==> config.mk <==
export PLATFORM = asap7
export DESIGN_NAME = benes_cfg_sched
export DESIGN_NICKNAME = d
export VERILOG_FILES = /design/src/rtl/benes_cfg_sched.sv
export SDC_FILE = /design/constraint.sdc
export NUM_CORES = 1
export LEC_CHECK = 0
export BUFFER_PORTS_ARGS = -buffer_cell BUFx2_ASAP7_75t_R
export CORE_ASPECT_RATIO = 1.25
export CORE_MARGIN = 1
export CORE_UTILIZATION = 35
export CORNER = BC
export DETAILED_ROUTE_END_ITERATION = 16
export PLACE_DENSITY = 0.56
export RECOVER_POWER = 50
export SLEW_MARGIN = 20
export SYNTH_ARGS = -nofsm -noshare
export SYNTH_HDL_FRONTEND = slang
export SYNTH_SLANG_ARGS = --single-unit
==> constraint.sdc <==
# times in ps, capacitances in fF
create_clock -name clk -period 260 [get_ports clk]
set_input_delay 0 -clock clk [delete_from_list [all_inputs] [get_ports clk]]
set_output_delay 0 -clock clk [all_outputs]
set_load 1 [all_outputs]
==> src/rtl/benes_cfg_sched.sv <==
// benes_cfg_sched: active/shadow routing configuration scheduler for the
// 8x8 Benes network. Drives per-stage switch_set slices and admits vectors.
// Optional feature macro: BENES_CFG_SKEW_EN. When it is defined, a commit in RUN
// updates the stages as a wavefront (SWAP). When it is undefined, a commit in RUN
// drains the network first (DRAIN) and then updates every stage at one edge.
module benes_cfg_sched #(
    parameter int N_STAGES     = 5,
    parameter int SW_PER_STAGE = 4
) (
    input  logic                               clk,
    input  logic                               rst_n,
    input  logic                               cfg_valid,
    output logic                               cfg_ready,
    input  logic [N_STAGES*SW_PER_STAGE-1:0]   cfg_data,
    input  logic                               commit,
    output logic                               commit_ack,
    input  logic                               in_valid,
    output logic                               in_ready,
    output logic [N_STAGES*SW_PER_STAGE-1:0]   switch_set,
    output logic                               out_valid,
    output logic                               cfg_loaded,
    output logic                               busy
);
    localparam int W = N_STAGES * SW_PER_STAGE;

    typedef enum logic [1:0] {EMPTY, RUN, SWAP, DRAIN} state_t;

    state_t              state_q, state_d;
    logic [W-1:0]        shadow_q;
    logic [W-1:0]        pend_q;
    logic [W-1:0]        set_q;
    logic                shadow_full_q;
    logic                ack_q;
    logic [N_STAGES-1:0] vp_q;
    logic                wr;
    logic                accept;
    logic                admit;

`ifdef BENES_CFG_SKEW_EN
    localparam int CW = $clog2(N_STAGES + 1);
    logic [CW-1:0] cnt_q;
    logic          swap_last;
    assign swap_last = (cnt_q == CW'(N_STAGES - 1));
`else
    localparam logic [N_STAGES-1:0] TAIL_MASK = N_STAGES'(1) << (N_STAGES - 1);
    logic drain_done;
    // Only the tail may still be set: that vector has already passed every stage.
    assign drain_done = ((vp_q & ~TAIL_MASK) == '0);
`endif

    assign wr         = cfg_valid & ~shadow_full_q;
    assign accept     = commit & shadow_full_q & ((state_q == EMPTY) | (state_q == RUN));
    assign admit      = in_valid & in_ready;
    assign cfg_ready  = ~shadow_full_q;
    assign commit_ack = ack_q;
    assign switch_set = set_q;
    assign out_valid  = vp_q[N_STAGES-1];

    // State register
    always_ff @(posedge clk or negedge rst_n) begin
        if (!rst_n) state_q <= EMPTY;
        else        state_q <= state_d;
    end

    // Next-state and status outputs
    always_comb begin
        state_d    = state_q;
        in_ready   = 1'b0;
        busy       = 1'b0;
        cfg_loaded = (state_q != EMPTY);
        case (state_q)
            EMPTY: if (accept) state_d = RUN;
`ifdef BENES_CFG_SKEW_EN
            RUN: begin
                in_ready = 1'b1;
                if (accept) state_d = SWAP;
            end
            SWAP: begin
                in_ready = 1'b1;
                busy     = 1'b1;
                if (swap_last) state_d = RUN;
            end
`else
            RUN: begin
                in_ready = 1'b1;
                if (accept) state_d = DRAIN;
            end
            DRAIN: begin
                busy = 1'b1;
                if (drain_done) state_d = RUN;
            end
`endif
            default: state_d = EMPTY;
        endcase
    end

    // Shadow register, commit acknowledge and admitted-vector pipe
    always_ff @(posedge clk or negedge rst_n) begin
        if (!rst_n) begin
            shadow_q      <= '0;
            shadow_full_q <= 1'b0;
            ack_q         <= 1'b0;
            vp_q          <= '0;
        end else begin
            ack_q <= accept;
            vp_q  <= (vp_q << 1) | N_STAGES'(admit);
            if (accept) begin
                shadow_full_q <= 1'b0;
            end else if (wr) begin
                shadow_full_q <= 1'b1;
                shadow_q      <= cfg_data;
            end
        end
    end

    // Active configuration: bulk load, wavefront update or post-drain update
    always_ff @(posedge clk or negedge rst_n) begin
        if (!rst_n) begin
            set_q  <= '0;
            pend_q <= '0;
`ifdef BENES_CFG_SKEW_EN
            cnt_q  <= '0;
`endif
        end else begin
            case (state_q)
                EMPTY: if (accept) set_q <= shadow_q;
                RUN: if (accept) begin
                    pend_q <= shadow_q;
`ifdef BENES_CFG_SKEW_EN
                    // Stage 0 switches at the accepting edge; stage k follows k edges later.
                    set_q[SW_PER_STAGE-1:0] <= shadow_q[SW_PER_STAGE-1:0];
                    cnt_q                   <= CW'(1);
`endif
                end
`ifdef BENES_CFG_SKEW_EN
                SWAP: begin
                    set_q[int'(cnt_q)*SW_PER_STAGE +: SW_PER_STAGE] <=
                        pend_q[int'(cnt_q)*SW_PER_STAGE +: SW_PER_STAGE];
                    cnt_q <= cnt_q + CW'(1);
                end
`else
                DRAIN: if (drain_done) set_q <= pend_q;
`endif
                default: ;
            endcase
        end
    end
endmodule

* Word-level counts from Yosys, hierarchy flattened
Cells that the tools add are included.
** Storage, ports and cells
- Flip-flop bits (word level) :: 69
- Output and inout bits :: 26
** Cells by class
- Equal/unequal tests :: 5
- Multiplexer cells :: 11
- Bitwise operators :: 8
- Reductions and logical operators :: 9
** Operator list (count)
- 20-bit two-way mux :: 2
- 20-bit one-hot mux with 2 select lines :: 1
- 2-bit two-way mux :: 3
- 2-bit != test, second input constant :: 3
- 2-bit one-hot mux with 3 select lines :: 1
- 3-bit AND reduction :: 2
- 2-bit nonzero test :: 3
- 5-bit logical NOT :: 1
- 5-bit by 1-bit OR with 5-bit output :: 1
- 1-bit bitwise AND :: 4
- 1-bit two-way mux :: 4
- 2-bit AND reduction :: 2
- 2-bit by 1-bit equality test with 1-bit output, second input constant :: 1
- 2-bit equality test, second input constant :: 1
- 2-bit logical NOT :: 1
- 1-bit NOT :: 2
- 1-bit OR :: 1

* Depth between registers and ports, before layout
Gate-level depths: netlist (run 1).
- Word-level depth :: 5
- Depth in mapped cells :: 5
- Mapped depth without buffers :: 3

* Worst setup path after synthesis (run 1)
OpenSTA, ideal clock, no wires.
- Path kind :: register -> register
- Start :: register shadow_full_q
- End :: register set_q[0] (netlist: switch_set[0])
- Data arrival time :: 133.7 ps
- Setup slack :: 111.5 ps
- Cell stages (with the launch flop) :: 6
- Buffers on the path :: 2
- Cells stage by stage :: DFFASRHQNx1 > BUFx6f > INVx4 > AND4x1 > BUFx6f > AO221x2
** Between the ends
- Word-level cells in the longest chain between the ends :: 4
** Ends and longest elaborated chain
- start: declaration :: line 32 : logic shadow_full_q;
- start signal: assignment :: line 101 : shadow_full_q <= 1'b0;
- start signal: assignment :: line 108 : shadow_full_q <= 1'b0;
- start signal: assignment :: line 110 : shadow_full_q <= 1'b1;
- 1-bit bitwise AND (2 in a row) :: line 52 : assign accept = commit & shadow_full_q & ((state_q == EMPTY) | (state_q == RUN));
- 2-bit != test (no source line)
- 3-bit AND reduction (no source line)
- end signal: assignment :: line 126 : EMPTY: if (accept) set_q <= shadow_q;
- end signal: assignment :: line 142 : DRAIN: if (drain_done) set_q <= pend_q;
- end: declaration :: line 31 : logic [W-1:0] set_q;
No other way between the ends.
A chain may end at the register's enable or synchronous reset.

* Worst setup path in the final report (run 1)
- Start :: register shadow_full_q
- End :: register state_q[1]
** Between the ends
- Word-level cells in the longest chain between the ends :: 4
** Ends and longest elaborated chain
- 1-bit bitwise AND * (2 in a row) :: line 52
- 2-bit != test (no source line)
- 3-bit AND reduction (no source line) *
- end signal: assignment :: line 62 : else state_q <= state_d;
- end: declaration :: line 28 : state_t state_q, state_d;
Every way passes the cells marked *; elsewhere a longest branch is shown, timed or not.

==> results_tabular.tex, run 1 <==
\begin{tabular}{lr}
\hline
Metric & Value \\
\hline
\multicolumn{2}{l}{\textbf{Synth}} \\
Area fraction of the dominant cell type after synthesis & 50.7\% \\
Dominant cell by count in the synthesized netlist & DFFASRHQNx1 \\
Flip-flop and latch count after synthesis & 69 \\
Average cell area after synthesis & 0.158 um2 \\
Cell types with the largest area share after synthesis & DFFASRHQNx1 (51\%), OA31x2 (8.5\%), AO221x2 (6.2\%), INVx1 (5.7\%), AOI21x1 (4.7\%) \\
Area of the mapped netlist & 51.6 um2 \\
Fraction of registers with async set or reset after synthesis & 100\% \\
Number of cells produced by synthesis & 326 \\
Number of distinct library cells after synthesis & 24 \\
Most area-hungry cell type in the Yosys netlist & DFFASRHQNx1 \\
Number of warning messages in the yosys log & 1 \\
Synth cell count leaders & DFFASRHQNx1 (69), INVx1 (67), AND3x1 (22), AOI21x1 (21) \\
Top\_reg\_cell synth & DFFASRHQNx1 \\
Share of synthesized area occupied by flip-flops and latches & 50.7\% \\
\multicolumn{2}{l}{\textbf{Clock tree}} \\
Clk pin slew, worst setup/hold paths & 16 ps \\
CTS sink cnt & 69 \\
Clock tree from TritonCTS & built \\
CTS max path bufs & 2 \\
Post CTS Setup Buffer Count & 0 \\
Number of H-tree branching levels & 3 \\
Root Buffer & BUFx4 \\
CTS-repair resized insts & 0 \\
Clock latency reported for the late side of the worst-skew pair & 46 ps \\
Number of CTS-inserted buffers & 9 \\
\multicolumn{2}{l}{\textbf{Floorplanning}} \\
Die width & 12.9 um \\
\# IOs & 51 \\
Cell Rows & 49 \\
Starting density of the core & 36.1\% \\
Full die area & 200 um2 \\
Core footprint & 143 um2 \\
Die H & 15.6 um \\
\multicolumn{2}{l}{\textbf{Placement}} \\
Total of buffers placed on input and output ports & 50 \\
Final weighted congestion of routability-driven global placement & 0.533 \\
Cell count after placement & 515 \\
HPWL Detailed & 655 um \\
\multicolumn{2}{l}{\textbf{Detailed routing}} \\
DRT Wirelength & 991 um \\
Via density per instance & 5.80 \\
Number of DRC violations after detailed-routing iteration 0 & 97 \\
Length of the first detailed-routing pass in iterations & 4 \\
Detail Route Antenna Nets & 0 \\
WL per Instance & 1.61 um \\
Residual DRC & 0 \\
Vias & 3,578 \\
\multicolumn{2}{l}{\textbf{Global routing}} \\
Combined global-route utilization of all metal layers & 6.37\% \\
Vias in the first global route & 3,425 \\
Global route overflow & 0 \\
First-pass GRT wire length & 1.66 mm \\
Maximum number of pins on one net before global-route repair & 70 \\
\multicolumn{2}{l}{\textbf{Timing}} \\
Total count of max-transition violations in the final report & 0 \\
Highest attainable clock frequency & 4.79 GHz \\
Unrepaired setup endpoints after global routing & no \\
Tightest Pin Transition & 229 ps \\
Post-route minimum period & 209 ps \\
Final setup violating endpoints & 0 \\
Count of endpoints failing hold in the final timing report & 0 \\
Crit share post-route & 80.4\% \\
Relative slew slack & 28.5\% \\
Setup total negative slack & 0 ps \\
Final clock skew & 2.81 ps \\
\multicolumn{2}{l}{\textbf{Worst setup path}} \\
Startpoint Class & register \\
Required arrival time at the worst endpoint & 291 ps \\
Worst setup path category & register to register \\
Data arrival time at the worst-slack endpoint & 240 ps \\
Critical Path Fanout Max & 21 \\
Kind of end point of the critical path & register \\
\multicolumn{2}{l}{\textbf{Finish}} \\
Total inserted antenna cells & 0 \\
Filler cells & 791 \\
Number of nets at the end of the flow & 540 \\
Fraction of final layout cells sized beyond drive strength 1 & 39.7\% \\
Final standard cell utilization of the core & 46.3\% \\
Layout area overhead & 28.1\% \\
Final instance count without filler cells & 617 \\
\multicolumn{2}{l}{\textbf{Power}} \\
Worst IR drop on VDD & 7.06 mV \\
Clock network fraction of design power & 13.1\% \\
Reg power frac & 40.8\% \\
Static leakage & 26.8 nW \\
Total internal power & 1.32 mW \\
Fraction of power consumed by combinational cells & 46.1\% \\
Net Sw Power & 0.721 mW \\
Switching part of the total & 35.4\% \\
Power density over cell area & 30,800 nW/um2 \\
\multicolumn{2}{l}{\textbf{Status}} \\
Outcome & completed \\
\multicolumn{2}{l}{\textbf{Hold path}} \\
Type of the worst min-delay path & input pin to register \\
\multicolumn{2}{l}{\textbf{Flow run}} \\
Max-capacitance violation count & 0 \\
\hline
\end{tabular}
cell type report:
cell class,instances,area (um2),share of cell area (%)
Clock buffer,14,1.49,2.25
Clock inverter,1,0.0729,0.110
Inverter,69,3.11,4.70
Multi-Input combinational cell,155,19.0,28.8
Sequential cell,69,26.2,39.6
Tap cell,98,2.86,4.32
Tie cell,69,3.02,4.56
Timing Repair Buffer,142,10.4,15.7
state kept, by name, summed over array words and instances, names as in the netlist:
name           cells
state_q            2
shadow_q          20
commit_ack         1
shadow_full_q      1
pend_q            20
switch_set        20
vp_q               5
worst max-delay path, cell delays in order, from the launching register on:
cell and delay [ps]:
DFFASRHQNx1 61, BUFx3 38, OR3x2 66, NAND2x1 23
through the flow:
step | instance area, um2 | hold WS (ps) | worst slack, ps | total power, mW
3_3_place_gp | 58.2 | 13.6 | 59.4 | 1.68
2_1_floorplan | 54.6 | -16.9 | 111 | 1.57
3_5_place_dp | 58.2 | 13.2 | 56.8 | 1.69
4_1_cts | 66.1 | 0.160 | 55.1 | 2.04
6_report | 66.1 | 2.18 | 51.1 | 2.04
5_1_grt | 66.1 | 0.595 | 48.0 | 2.12
layer usage:
layer | vias up | routed length [um] | GRT usage [%]
M7 | - | 0 | 0
M6 | 0 | 0 | 0
M5 | 0 | 43 | 3.07
M4 | 37 | 65 | 1.48
M3 | 156 | 468 | 12.1
M2 | 1969 | 413 | 14.7
M1 | 1416 | - | -
what timing repair did:
action | in CTS | in global routing
endpoints found under the hold margin | 67 | 0
hold buffers | 87 | 0
endpoints found under the setup margin | 0 | 0
power by group through the flow:
stage	Combinational (mW)	Sequential (mW)	Clock [mW]
after global routing	0.994	0.843	0.281
after CTS	0.944	0.830	0.270
final	0.940	0.831	0.267
after detailed placement	0.850	0.841	0
after floorplan	0.764	0.810	0
after global placement	0.842	0.841	0
final timing paths:
check / startpoint / depth (start not counted) / slack, ps / end
min in group asynchronous: rst_n / 3 / 23 / shadow_q[6]
max in group asynchronous: rst_n / 3 / 193 / shadow_q[14]
setup / recovery: shadow_full_q / 3 / 51 / state_q[1]
hold reg to reg: vp_q[2] / 1 / 34 / vp_q[3]
hold / removal: cfg_data[2] / 5 / 2 / shadow_q[2]
setup reg to reg: shadow_full_q / 3 / 51 / state_q[1]
placed cells by master, fill, tap and decap left out, drive strengths merged:
cell,instances
AO221,20
AND2,2
AND3,22
OR2,1
AND4,2
AO21,20
TIEHI,69
OR3,2
AND5,20
OA31,20
DFFASRHQN,69
NOR2,21
AOI21,21
NAND2,4
INV,70
BUF,156
kinds of logic after synthesis:
group                  Yosys count  share of synthesized area (%)
AO/OA/AOI/OAI                   81                           22.8
other                            1                         0.0848
AND/OR/NAND/NOR                 74                           14.0
buffers and inverters          101                           12.4
flip-flops                      69                           50.7
Power figures use the tool's default switching activity.
==> run 2: changes to the inputs <==
--- a/config.mk
+++ b/config.mk
@@ -5,13 +5,14 @@
 export SDC_FILE = /design/constraint.sdc
 export NUM_CORES = 1
 export LEC_CHECK = 0
+export ABC_AREA = 1
 export BUFFER_PORTS_ARGS = -buffer_cell BUFx2_ASAP7_75t_R
 export CORE_ASPECT_RATIO = 1.25
 export CORE_MARGIN = 1
 export CORE_UTILIZATION = 35
 export CORNER = BC
 export DETAILED_ROUTE_END_ITERATION = 16
-export PLACE_DENSITY = 0.56
+export PLACE_DENSITY = 0.57
 export RECOVER_POWER = 50
 export SLEW_MARGIN = 20
 export SYNTH_ARGS = -nofsm -noshare
==> constraint.sdc (replaced) <==
# times in ps, capacitances in fF
create_clock -name clk -period 171 [get_ports clk]
set_input_delay 0 -clock clk [delete_from_list [all_inputs] [get_ports clk]]
set_output_delay 0 -clock clk [all_outputs]
set_load 1 [all_outputs]
==> run 2 against run 1 <==
Effect of this change:
- sequential power rose by 37%
- die area rose by 3.4%
- final area grew 8.3%
- highest routed layer unchanged
- critical endpoint is now switch_set[1]
- setup slack worse by 45 ps
- clock skew increased by 0.28 ps
- final cell count grew 15%
- count of clock-buffer cells in the layout is 4 lower
- largest cell class unchanged
- flip-flop and latch count is the same
==> results_tabular.tex, run 2 <==
\begin{tabular}{lr}
\hline
Metric & Value \\
\hline
\multicolumn{2}{l}{\textbf{Status}} \\
Outcome & completed \\
\multicolumn{2}{l}{\textbf{Timing}} \\
Post-route minimum period & 165 ps (-44.2 ps) \\
Relative slew slack & 72.9\% (+44 points) \\
Count of endpoints failing hold in the final timing report & 0 (unchanged) \\
Highest attainable clock frequency & 6.07 GHz (+27\%) \\
Worst hold slack after final layout & 2.10 ps (-0.0760 ps) \\
Setup total negative slack & 0 ps (unchanged) \\
Crit share post-route & 96.3\% (+16 points) \\
Final setup violating endpoints & 0 (unchanged) \\
Tightest Pin Transition & 86.6 ps (-142 ps) \\
Final clock skew & 3.08 ps (+0.276 ps) \\
Unrepaired setup endpoints after global routing & yes \\
Total count of max-transition violations in the final report & 0 (unchanged) \\
\multicolumn{2}{l}{\textbf{Placement}} \\
Final weighted congestion of routability-driven global placement & 0.526 (-1.3\%) \\
HPWL Detailed & 666 um (+1.7\%) \\
Total of buffers placed on input and output ports & 50 (unchanged) \\
\multicolumn{2}{l}{\textbf{Hold path}} \\
Startpoint of the lowest-slack hold path & cfg\_valid \\
Number of cells on the worst hold path & 4 (-1) \\
Worst Hold End & shadow\_full\_q \\
Type of the worst min-delay path & input pin to register \\
\multicolumn{2}{l}{\textbf{Detailed routing}} \\
Wire length on M4 & 64 um (-1.5\%) \\
Detail Route Antenna Nets & 0 (unchanged) \\
Wire length on M2 & 383 um (-7.3\%) \\
Vias & 3,580 (+0.056\%) \\
Via density per instance & 5.06 (-13\%) \\
Length of the first detailed-routing pass in iterations & 2 (-2) \\
Topmost layer with routed signal wires & M5 \\
DRT Wirelength & 910 um (-8.2\%) \\
Residual DRC & 0 (unchanged) \\
WL per Instance & 1.29 um (-20\%) \\
Routed length on M3 & 429 um (-8.3\%) \\
Number of DRC violations after detailed-routing iteration 0 & 123 (+27\%) \\
\multicolumn{2}{l}{\textbf{Worst setup path}} \\
Worst r2r dst & switch\_set[1] \\
Data arrival time at the worst-slack endpoint & 198 ps (-42 ps) \\
Critical Path Fanout Max & 5 (-76\%) \\
Kind of end point of the critical path & register \\
R2R depth & 7 (+4) \\
RR Startpoint & state\_q[1] \\
Reg2reg setup slack & 6 ps (-45 ps) \\
Worst setup path category & register to register \\
Startpoint Class & register \\
Required arrival time at the worst endpoint & 204 ps (-87 ps) \\
\multicolumn{2}{l}{\textbf{Power}} \\
Reg power frac & 35.0\% (-5.8 points) \\
Net Sw Power & 1.38 mW (+92\%) \\
Power density over cell area & 45,500 nW/um2 (+48\%) \\
Worst IR drop on VDD & 10.9 mV (+55\%) \\
Clock network fraction of design power & 12.7\% (-0.4 points) \\
Switching part of the total & 42.4\% (+7.0 points) \\
Total internal power & 1.88 mW (+43\%) \\
Static leakage & 34.0 nW (+27\%) \\
Fraction of power consumed by combinational cells & 52.4\% (+6.3 points) \\
\multicolumn{2}{l}{\textbf{Clock tree}} \\
Number of H-tree branching levels & 3 (unchanged) \\
Clock latency reported for the late side of the worst-skew pair & 47 ps (about the same) \\
Clk pin slew, worst setup/hold paths & 17 ps (about the same) \\
Clock tree from TritonCTS & built \\
Number of CTS-inserted buffers & 9 (unchanged) \\
CTS max path bufs & 2 (unchanged) \\
CTS sink cnt & 69 (unchanged) \\
Root Buffer & BUFx4 \\
\multicolumn{2}{l}{\textbf{Finish}} \\
Fraction of final layout cells sized beyond drive strength 1 & 31.1\% (-8.6 points) \\
Layout area overhead & 33.6\% \\
Most frequent cells in the layout & BUFx2 (141), INVx1 (69), DFFASRHQNx1 (69), TIEHIx1 (69), NAND2x1 (67) \\
Filler cells & 820 (+3.7\%) \\
Leading cell type in the layout, fill and taps excluded & BUFx2 \\
Total inserted antenna cells & 0 (unchanged) \\
Number of nets at the end of the flow & 628 (+16\%) \\
\multicolumn{2}{l}{\textbf{Synth}} \\
Number of warning messages in the yosys log & 1 (unchanged) \\
Flip-flop and latch count after synthesis & 69 (unchanged) \\
Average cell area after synthesis & 0.140 um2 (-12\%) \\
Cell types with the largest area share after synthesis & DFFASRHQNx1 (49\%), NAND2x1 (11\%), OAI21x1 (9.1\%), AOI21x1 (8.7\%), NOR2x1 (6.7\%) \\
Most area-hungry cell type in the Yosys netlist & DFFASRHQNx1 \\
Top\_reg\_cell synth & DFFASRHQNx1 \\
Fraction of registers with async set or reset after synthesis & 100\% (unchanged) \\
Number of cells produced by synthesis & 384 (+18\%) \\
Area fraction of the dominant cell type after synthesis & 48.8\% (-1.9 points) \\
Area of the mapped netlist & 53.6 um2 (+3.9\%) \\
Synth cell count leaders & DFFASRHQNx1 (69), INVx1 (69), NAND2x1 (67), OAI21x1 (42), NOR2x1 (41) \\
Number of distinct library cells after synthesis & 17 (-29\%) \\
Share of synthesized area occupied by flip-flops and latches & 48.8\% (-1.9 points) \\
\multicolumn{2}{l}{\textbf{Floorplanning}} \\
Cell Rows & 50 (+2.0\%) \\
Full die area & 207 um2 (+3.4\%) \\
\# IOs & 51 (unchanged) \\
Starting density of the core & 36.1\% (-0.054 points) \\
Die width & 13.1 um (+1.6\%) \\
Die H & 15.8 um (+1.7\%) \\
Core footprint & 149 um2 (+4.1\%) \\
\multicolumn{2}{l}{\textbf{Global routing}} \\
Vias in the first global route & 3,408 (-0.50\%) \\
Combined global-route utilization of all metal layers & 5.77\% (-0.60 points) \\
Global route overflow & 0 (unchanged) \\
Maximum number of pins on one net before global-route repair & 25 (-64\%) \\
First-pass GRT wire length & 1.54 mm (-6.8\%) \\
\multicolumn{2}{l}{\textbf{Flow run}} \\
Max-capacitance violation count & 0 (unchanged) \\
\hline
\end{tabular}
[run 2: final cells by class]
class / count / area (um2) / area share, %
tie: 69 / 3.02 / 4.21
clock inverter: 5 / 0.423 / 0.590
timing repair buffer: 165 / 13.0 / 18.2
sequential: 69 / 26.2 / 36.5
tap: 100 / 2.92 / 4.07
inverter: 71 / 3.13 / 4.38
multi-input combinational: 218 / 21.8 / 30.4
clock buffer: 10 / 1.15 / 1.61
[run 2: kinds of logic (layout without fill, tap and decap cells)]
family	count (synthesis)	in the layout	synth area share (%)
AO/OA/AOI/OAI	103	103	21.3
buffers and inverters	96	251	10.7
flip-flops	69	69	48.8
other	1	69	0.0816
AND/OR/NAND/NOR	115	115	19.2
[run 2: timing repair]
item                       4_1_cts  5_1_grt
gates cloned                     0        2
gates resized for setup          0        9
setup buffers                    1        3
hold buffers                    89        0
hold endpoints to repair        48        0
setup endpoints to repair        1       31
pin swaps                        0        2
[run 2: critical path, cell delays in order, from the launching register on]
cell and delay (ps):
DFFASRHQNx1 53, BUFx6f 19, BUFx3 15, NAND2x2 10, OR2x6 20, BUFx6f 15, AOI21x1 10, NOR2x1 8
[run 2: worst max path at each step]
stage | startpoint | end | slack (ps) | depth (start not counted)
2_1_floorplan | shadow_full_q | pend_q[10] | 19 | 7
5_1_grt | shadow_full_q | pend_q[17] | -0.6 | 7
4_1_cts | state_q[0] | busy | 3 | 3
3_5_place_dp | shadow_full_q | pend_q[17] | 10 | 7
3_3_place_gp | state_q[1] | switch_set[2] | 12 | 6
6_report | state_q[1] | switch_set[1] | 6 | 7
[run 2: metrics by stage]
step / setup WS (ps) / utilization, % / cell area, um2 / total power, mW / instances
6_report: 6.31 / 48.2 / 71.6 / 3.26 / 707
2_1_floorplan: 18.6 / - / 56.6 / 2.45 / 452
5_1_grt: -0.596 / 48.2 / 71.6 / 3.41 / 707
3_3_place_gp: 12.2 / 42.2 / 62.8 / 2.68 / 597
4_1_cts: 2.51 / 47.7 / 71.0 / 3.25 / 702
3_5_place_dp: 9.76 / 42.2 / 62.8 / 2.70 / 597
[run 2: metal layers]
| metal | global-route usage (%) | vias up |
|---|---|---|
| M2 | 13.9 | 1907 |
| M1 | - | 1529 |
| M3 | 10.4 | 113 |
| M7 | 0 | - |
| M4 | 2.14 | 31 |
| M5 | 2.13 | 0 |
| M6 | 0 | 0 |
[run 2: power groups by stage]
stage | sequential (mW) | combinational, mW | clock [mW]
floorplan | 1.13 | 1.32 | 0
global placement | 1.16 | 1.52 | 0
detailed placement | 1.16 | 1.53 | 0
CTS | 1.14 | 1.69 | 0.420
global route | 1.16 | 1.81 | 0.440
finish | 1.14 | 1.71 | 0.412
==> run 3: changes to the inputs <==
--- a/config.mk
+++ b/config.mk
@@ -14,6 +14,7 @@
 export DETAILED_ROUTE_END_ITERATION = 16
 export PLACE_DENSITY = 0.57
 export RECOVER_POWER = 50
+export SETUP_SLACK_MARGIN = 15.0
 export SLEW_MARGIN = 20
 export SYNTH_ARGS = -nofsm -noshare
 export SYNTH_HDL_FRONTEND = slang
==> run 3 against run 2 <==
Effect of this change:
- sequential power about the same
- count of clock-buffer cells in the layout unchanged
- hold slack better by 7.6 ps
- wire length up 4.5%
- core utilization up 2.3 points
- largest cell class unchanged
- largest power group unchanged
==> results_tabular.tex, run 3 (synthesis results as in run 2) <==
\begin{tabular}{lr}
\hline
Metric & Value \\
\hline
\multicolumn{2}{l}{\textbf{Floorplanning}} \\
\# IOs & 51 (unchanged) \\
Die width & 13.1 um (unchanged) \\
Cell Rows & 50 (unchanged) \\
Core footprint & 149 um2 (unchanged) \\
Full die area & 207 um2 (unchanged) \\
Starting density of the core & 36.1\% (unchanged) \\
Die H & 15.8 um (unchanged) \\
\multicolumn{2}{l}{\textbf{Global routing}} \\
First-pass GRT wire length & 1.62 mm (+4.8\%) \\
Maximum number of pins on one net before global-route repair & 25 (unchanged) \\
Global route overflow & 0 (unchanged) \\
Combined global-route utilization of all metal layers & 6.10\% (+0.33 points) \\
Vias in the first global route & 3,487 (+2.3\%) \\
\multicolumn{2}{l}{\textbf{Detailed routing}} \\
Number of DRC violations after detailed-routing iteration 0 & 98 (-20\%) \\
Detail Route Antenna Nets & 0 (unchanged) \\
DRT Wirelength & 951 um (+4.5\%) \\
Vias & 3,690 (+3.1\%) \\
Via density per instance & 5.10 (+0.79\%) \\
Residual DRC & 0 (unchanged) \\
Length of the first detailed-routing pass in iterations & 2 (unchanged) \\
WL per Instance & 1.32 um (+2.2\%) \\
\multicolumn{2}{l}{\textbf{Clock tree}} \\
Number of CTS-inserted buffers & 9 (unchanged) \\
Number of H-tree branching levels & 3 (unchanged) \\
Root Buffer & BUFx4 \\
Clock latency reported for the late side of the worst-skew pair & 47 ps (about the same) \\
CTS max path bufs & 2 (unchanged) \\
Clk pin slew, worst setup/hold paths & 17 ps (about the same) \\
Clock tree from TritonCTS & built \\
CTS sink cnt & 69 (unchanged) \\
\multicolumn{2}{l}{\textbf{Worst setup path}} \\
End point of the critical path & switch\_set[2] \\
Critical path origin & state\_q[1] \\
Data arrival time at the worst-slack endpoint & 193 ps (-5 ps) \\
Startpoint Class & register \\
R2R depth & 8 (+1) \\
Kind of end point of the critical path & register \\
Reg2reg setup slack & 11 ps (+5 ps) \\
Critical Path Fanout Max & 5 (unchanged) \\
Worst r2r dst & switch\_set[2] \\
Worst setup path category & register to register \\
RR Startpoint & state\_q[1] \\
Required arrival time at the worst endpoint & 204 ps (about the same) \\
\multicolumn{2}{l}{\textbf{Power}} \\
Power density over cell area & 45,200 nW/um2 (-0.72\%) \\
Static leakage & 38.4 nW (+13\%) \\
Total Power & 3.39 mW (+3.9\%) \\
Worst IR drop on VDD & 11.3 mV (+3.7\%) \\
\multicolumn{2}{l}{\textbf{Timing}} \\
Post-route minimum period & 160 ps (-5.00 ps) \\
Unrepaired setup endpoints after global routing & yes \\
Highest attainable clock frequency & 6.26 GHz (+3.1\%) \\
Crit share post-route & 93.4\% (-2.9 points) \\
Total count of max-transition violations in the final report & 0 (unchanged) \\
Setup total negative slack & 0 ps (unchanged) \\
Count of endpoints failing hold in the final timing report & 0 (unchanged) \\
Final setup violating endpoints & 0 (unchanged) \\
Tightest Pin Transition & 88.9 ps (+2.34 ps) \\
Relative slew slack & 72.2\% (-0.73 points) \\
Final clock skew & 3.03 ps (-0.0559 ps) \\
\multicolumn{2}{l}{\textbf{Hold path}} \\
Type of the worst min-delay path & input pin to register \\
Number of cells on the worst hold path & 7 (+3) \\
\multicolumn{2}{l}{\textbf{Finish}} \\
Layout area overhead & 39.9\% \\
Number of nets at the end of the flow & 644 (+2.5\%) \\
Final standard cell utilization of the core & 50.4\% (+2.3 points) \\
Most frequent cells in the layout & BUFx2 (141), DFFASRHQNx1 (69), TIEHIx1 (69), INVx1 (68), NAND2x1 (50) \\
Leading cell type in the layout, fill and taps excluded & BUFx2 \\
Total inserted antenna cells & 0 (unchanged) \\
Fraction of final layout cells sized beyond drive strength 1 & 35.8\% (+4.7 points) \\
\multicolumn{2}{l}{\textbf{Placement}} \\
Total of buffers placed on input and output ports & 50 (unchanged) \\
HPWL Detailed & 666 um (unchanged) \\
Final weighted congestion of routability-driven global placement & 0.526 (unchanged) \\
\multicolumn{2}{l}{\textbf{Status}} \\
Outcome & completed \\
\multicolumn{2}{l}{\textbf{Flow run}} \\
Max-capacitance violation count & 0 (unchanged) \\
\hline
\end{tabular}
run 3: cell count changes in the layout (fill, tap and decap cells not counted), sizes merged:
cell	delta
BUF	+16
run 3: area by class of cell:
type	count	area, um2
flip-flops and latches	69	26.2
fillers	815	73.7
clock inverters	5	0.423
tie cells	69	3.02
well taps	100	2.92
clock buffers	10	1.15
repair buffers	181	15.4
multi-input cells	218	22.8
inverters	71	3.18
run 3: critical path: stages, from the launching register on:
cell and delay (ps):
DFFASRHQNx1 48, BUFx3 19, NOR2x2 14, BUFx6f 17
BUFx6f 15, NAND2x2 6, NAND2x1 10, AOI21x1 8
NOR2x1 8
run 3: worst min-delay path by stage:
stage / to / start / slack [ps]
after floorplan: commit_ack / rst_n / -17
after global placement: shadow_q[5] / cfg_data[5] / 15
after detailed placement: shadow_q[0] / cfg_data[0] / 15
final: commit_ack / commit / 10
after global routing: shadow_q[18] / cfg_data[18] / 10
after CTS: shadow_full_q / cfg_valid / 2
run 3: what timing repair did:
item	in CTS	in global routing
cloned	5	2
setup endpoints to repair	42	46
resized for setup	18	35
endpoints found under the hold margin	48	3
hold buffers	90	1
pin swaps	3	4
setup buffers	8	5
run 3: report_power, final:
part	total, mW	switching, mW	internal (mW)	leakage (nW)
registers	1.14	0.168	0.968	8.08
clock network	0.411	0.228	0.183	1.22
logic	1.84	1.05	0.794	29.1
total	3.39	1.44	1.94	38.4
run 3: metal layers:
layer | track usage (%) | wire length [um] | vias up | share of wire [%]
M7 | 0 | 0 | - | 0
M6 | 0 | 0 | 0 | 0
M5 | 2.21 | 34 | 0 | 3.6
M4 | 2.08 | 61 | 32 | 6.4
M3 | 11.5 | 473 | 115 | 50
M2 | 14.3 | 383 | 1982 | 40
M1 | - | - | 1561 | -
run 3: stage by stage:
| step | setup slack (ps) | hold WS [ps] | instances | instance area, um2 |
|---|---|---|---|---|
| floorplan | 18.6 | -16.9 | 452 | 56.6 |
| global placement | 12.2 | 14.8 | 597 | 62.8 |
| detailed placement | 9.76 | 14.9 | 597 | 62.8 |
| CTS | 11.1 | 2.05 | 715 | 72.9 |
| global route | 4.39 | 9.79 | 723 | 75.0 |
| finish | 11.3 | 9.71 | 723 | 75.0 |
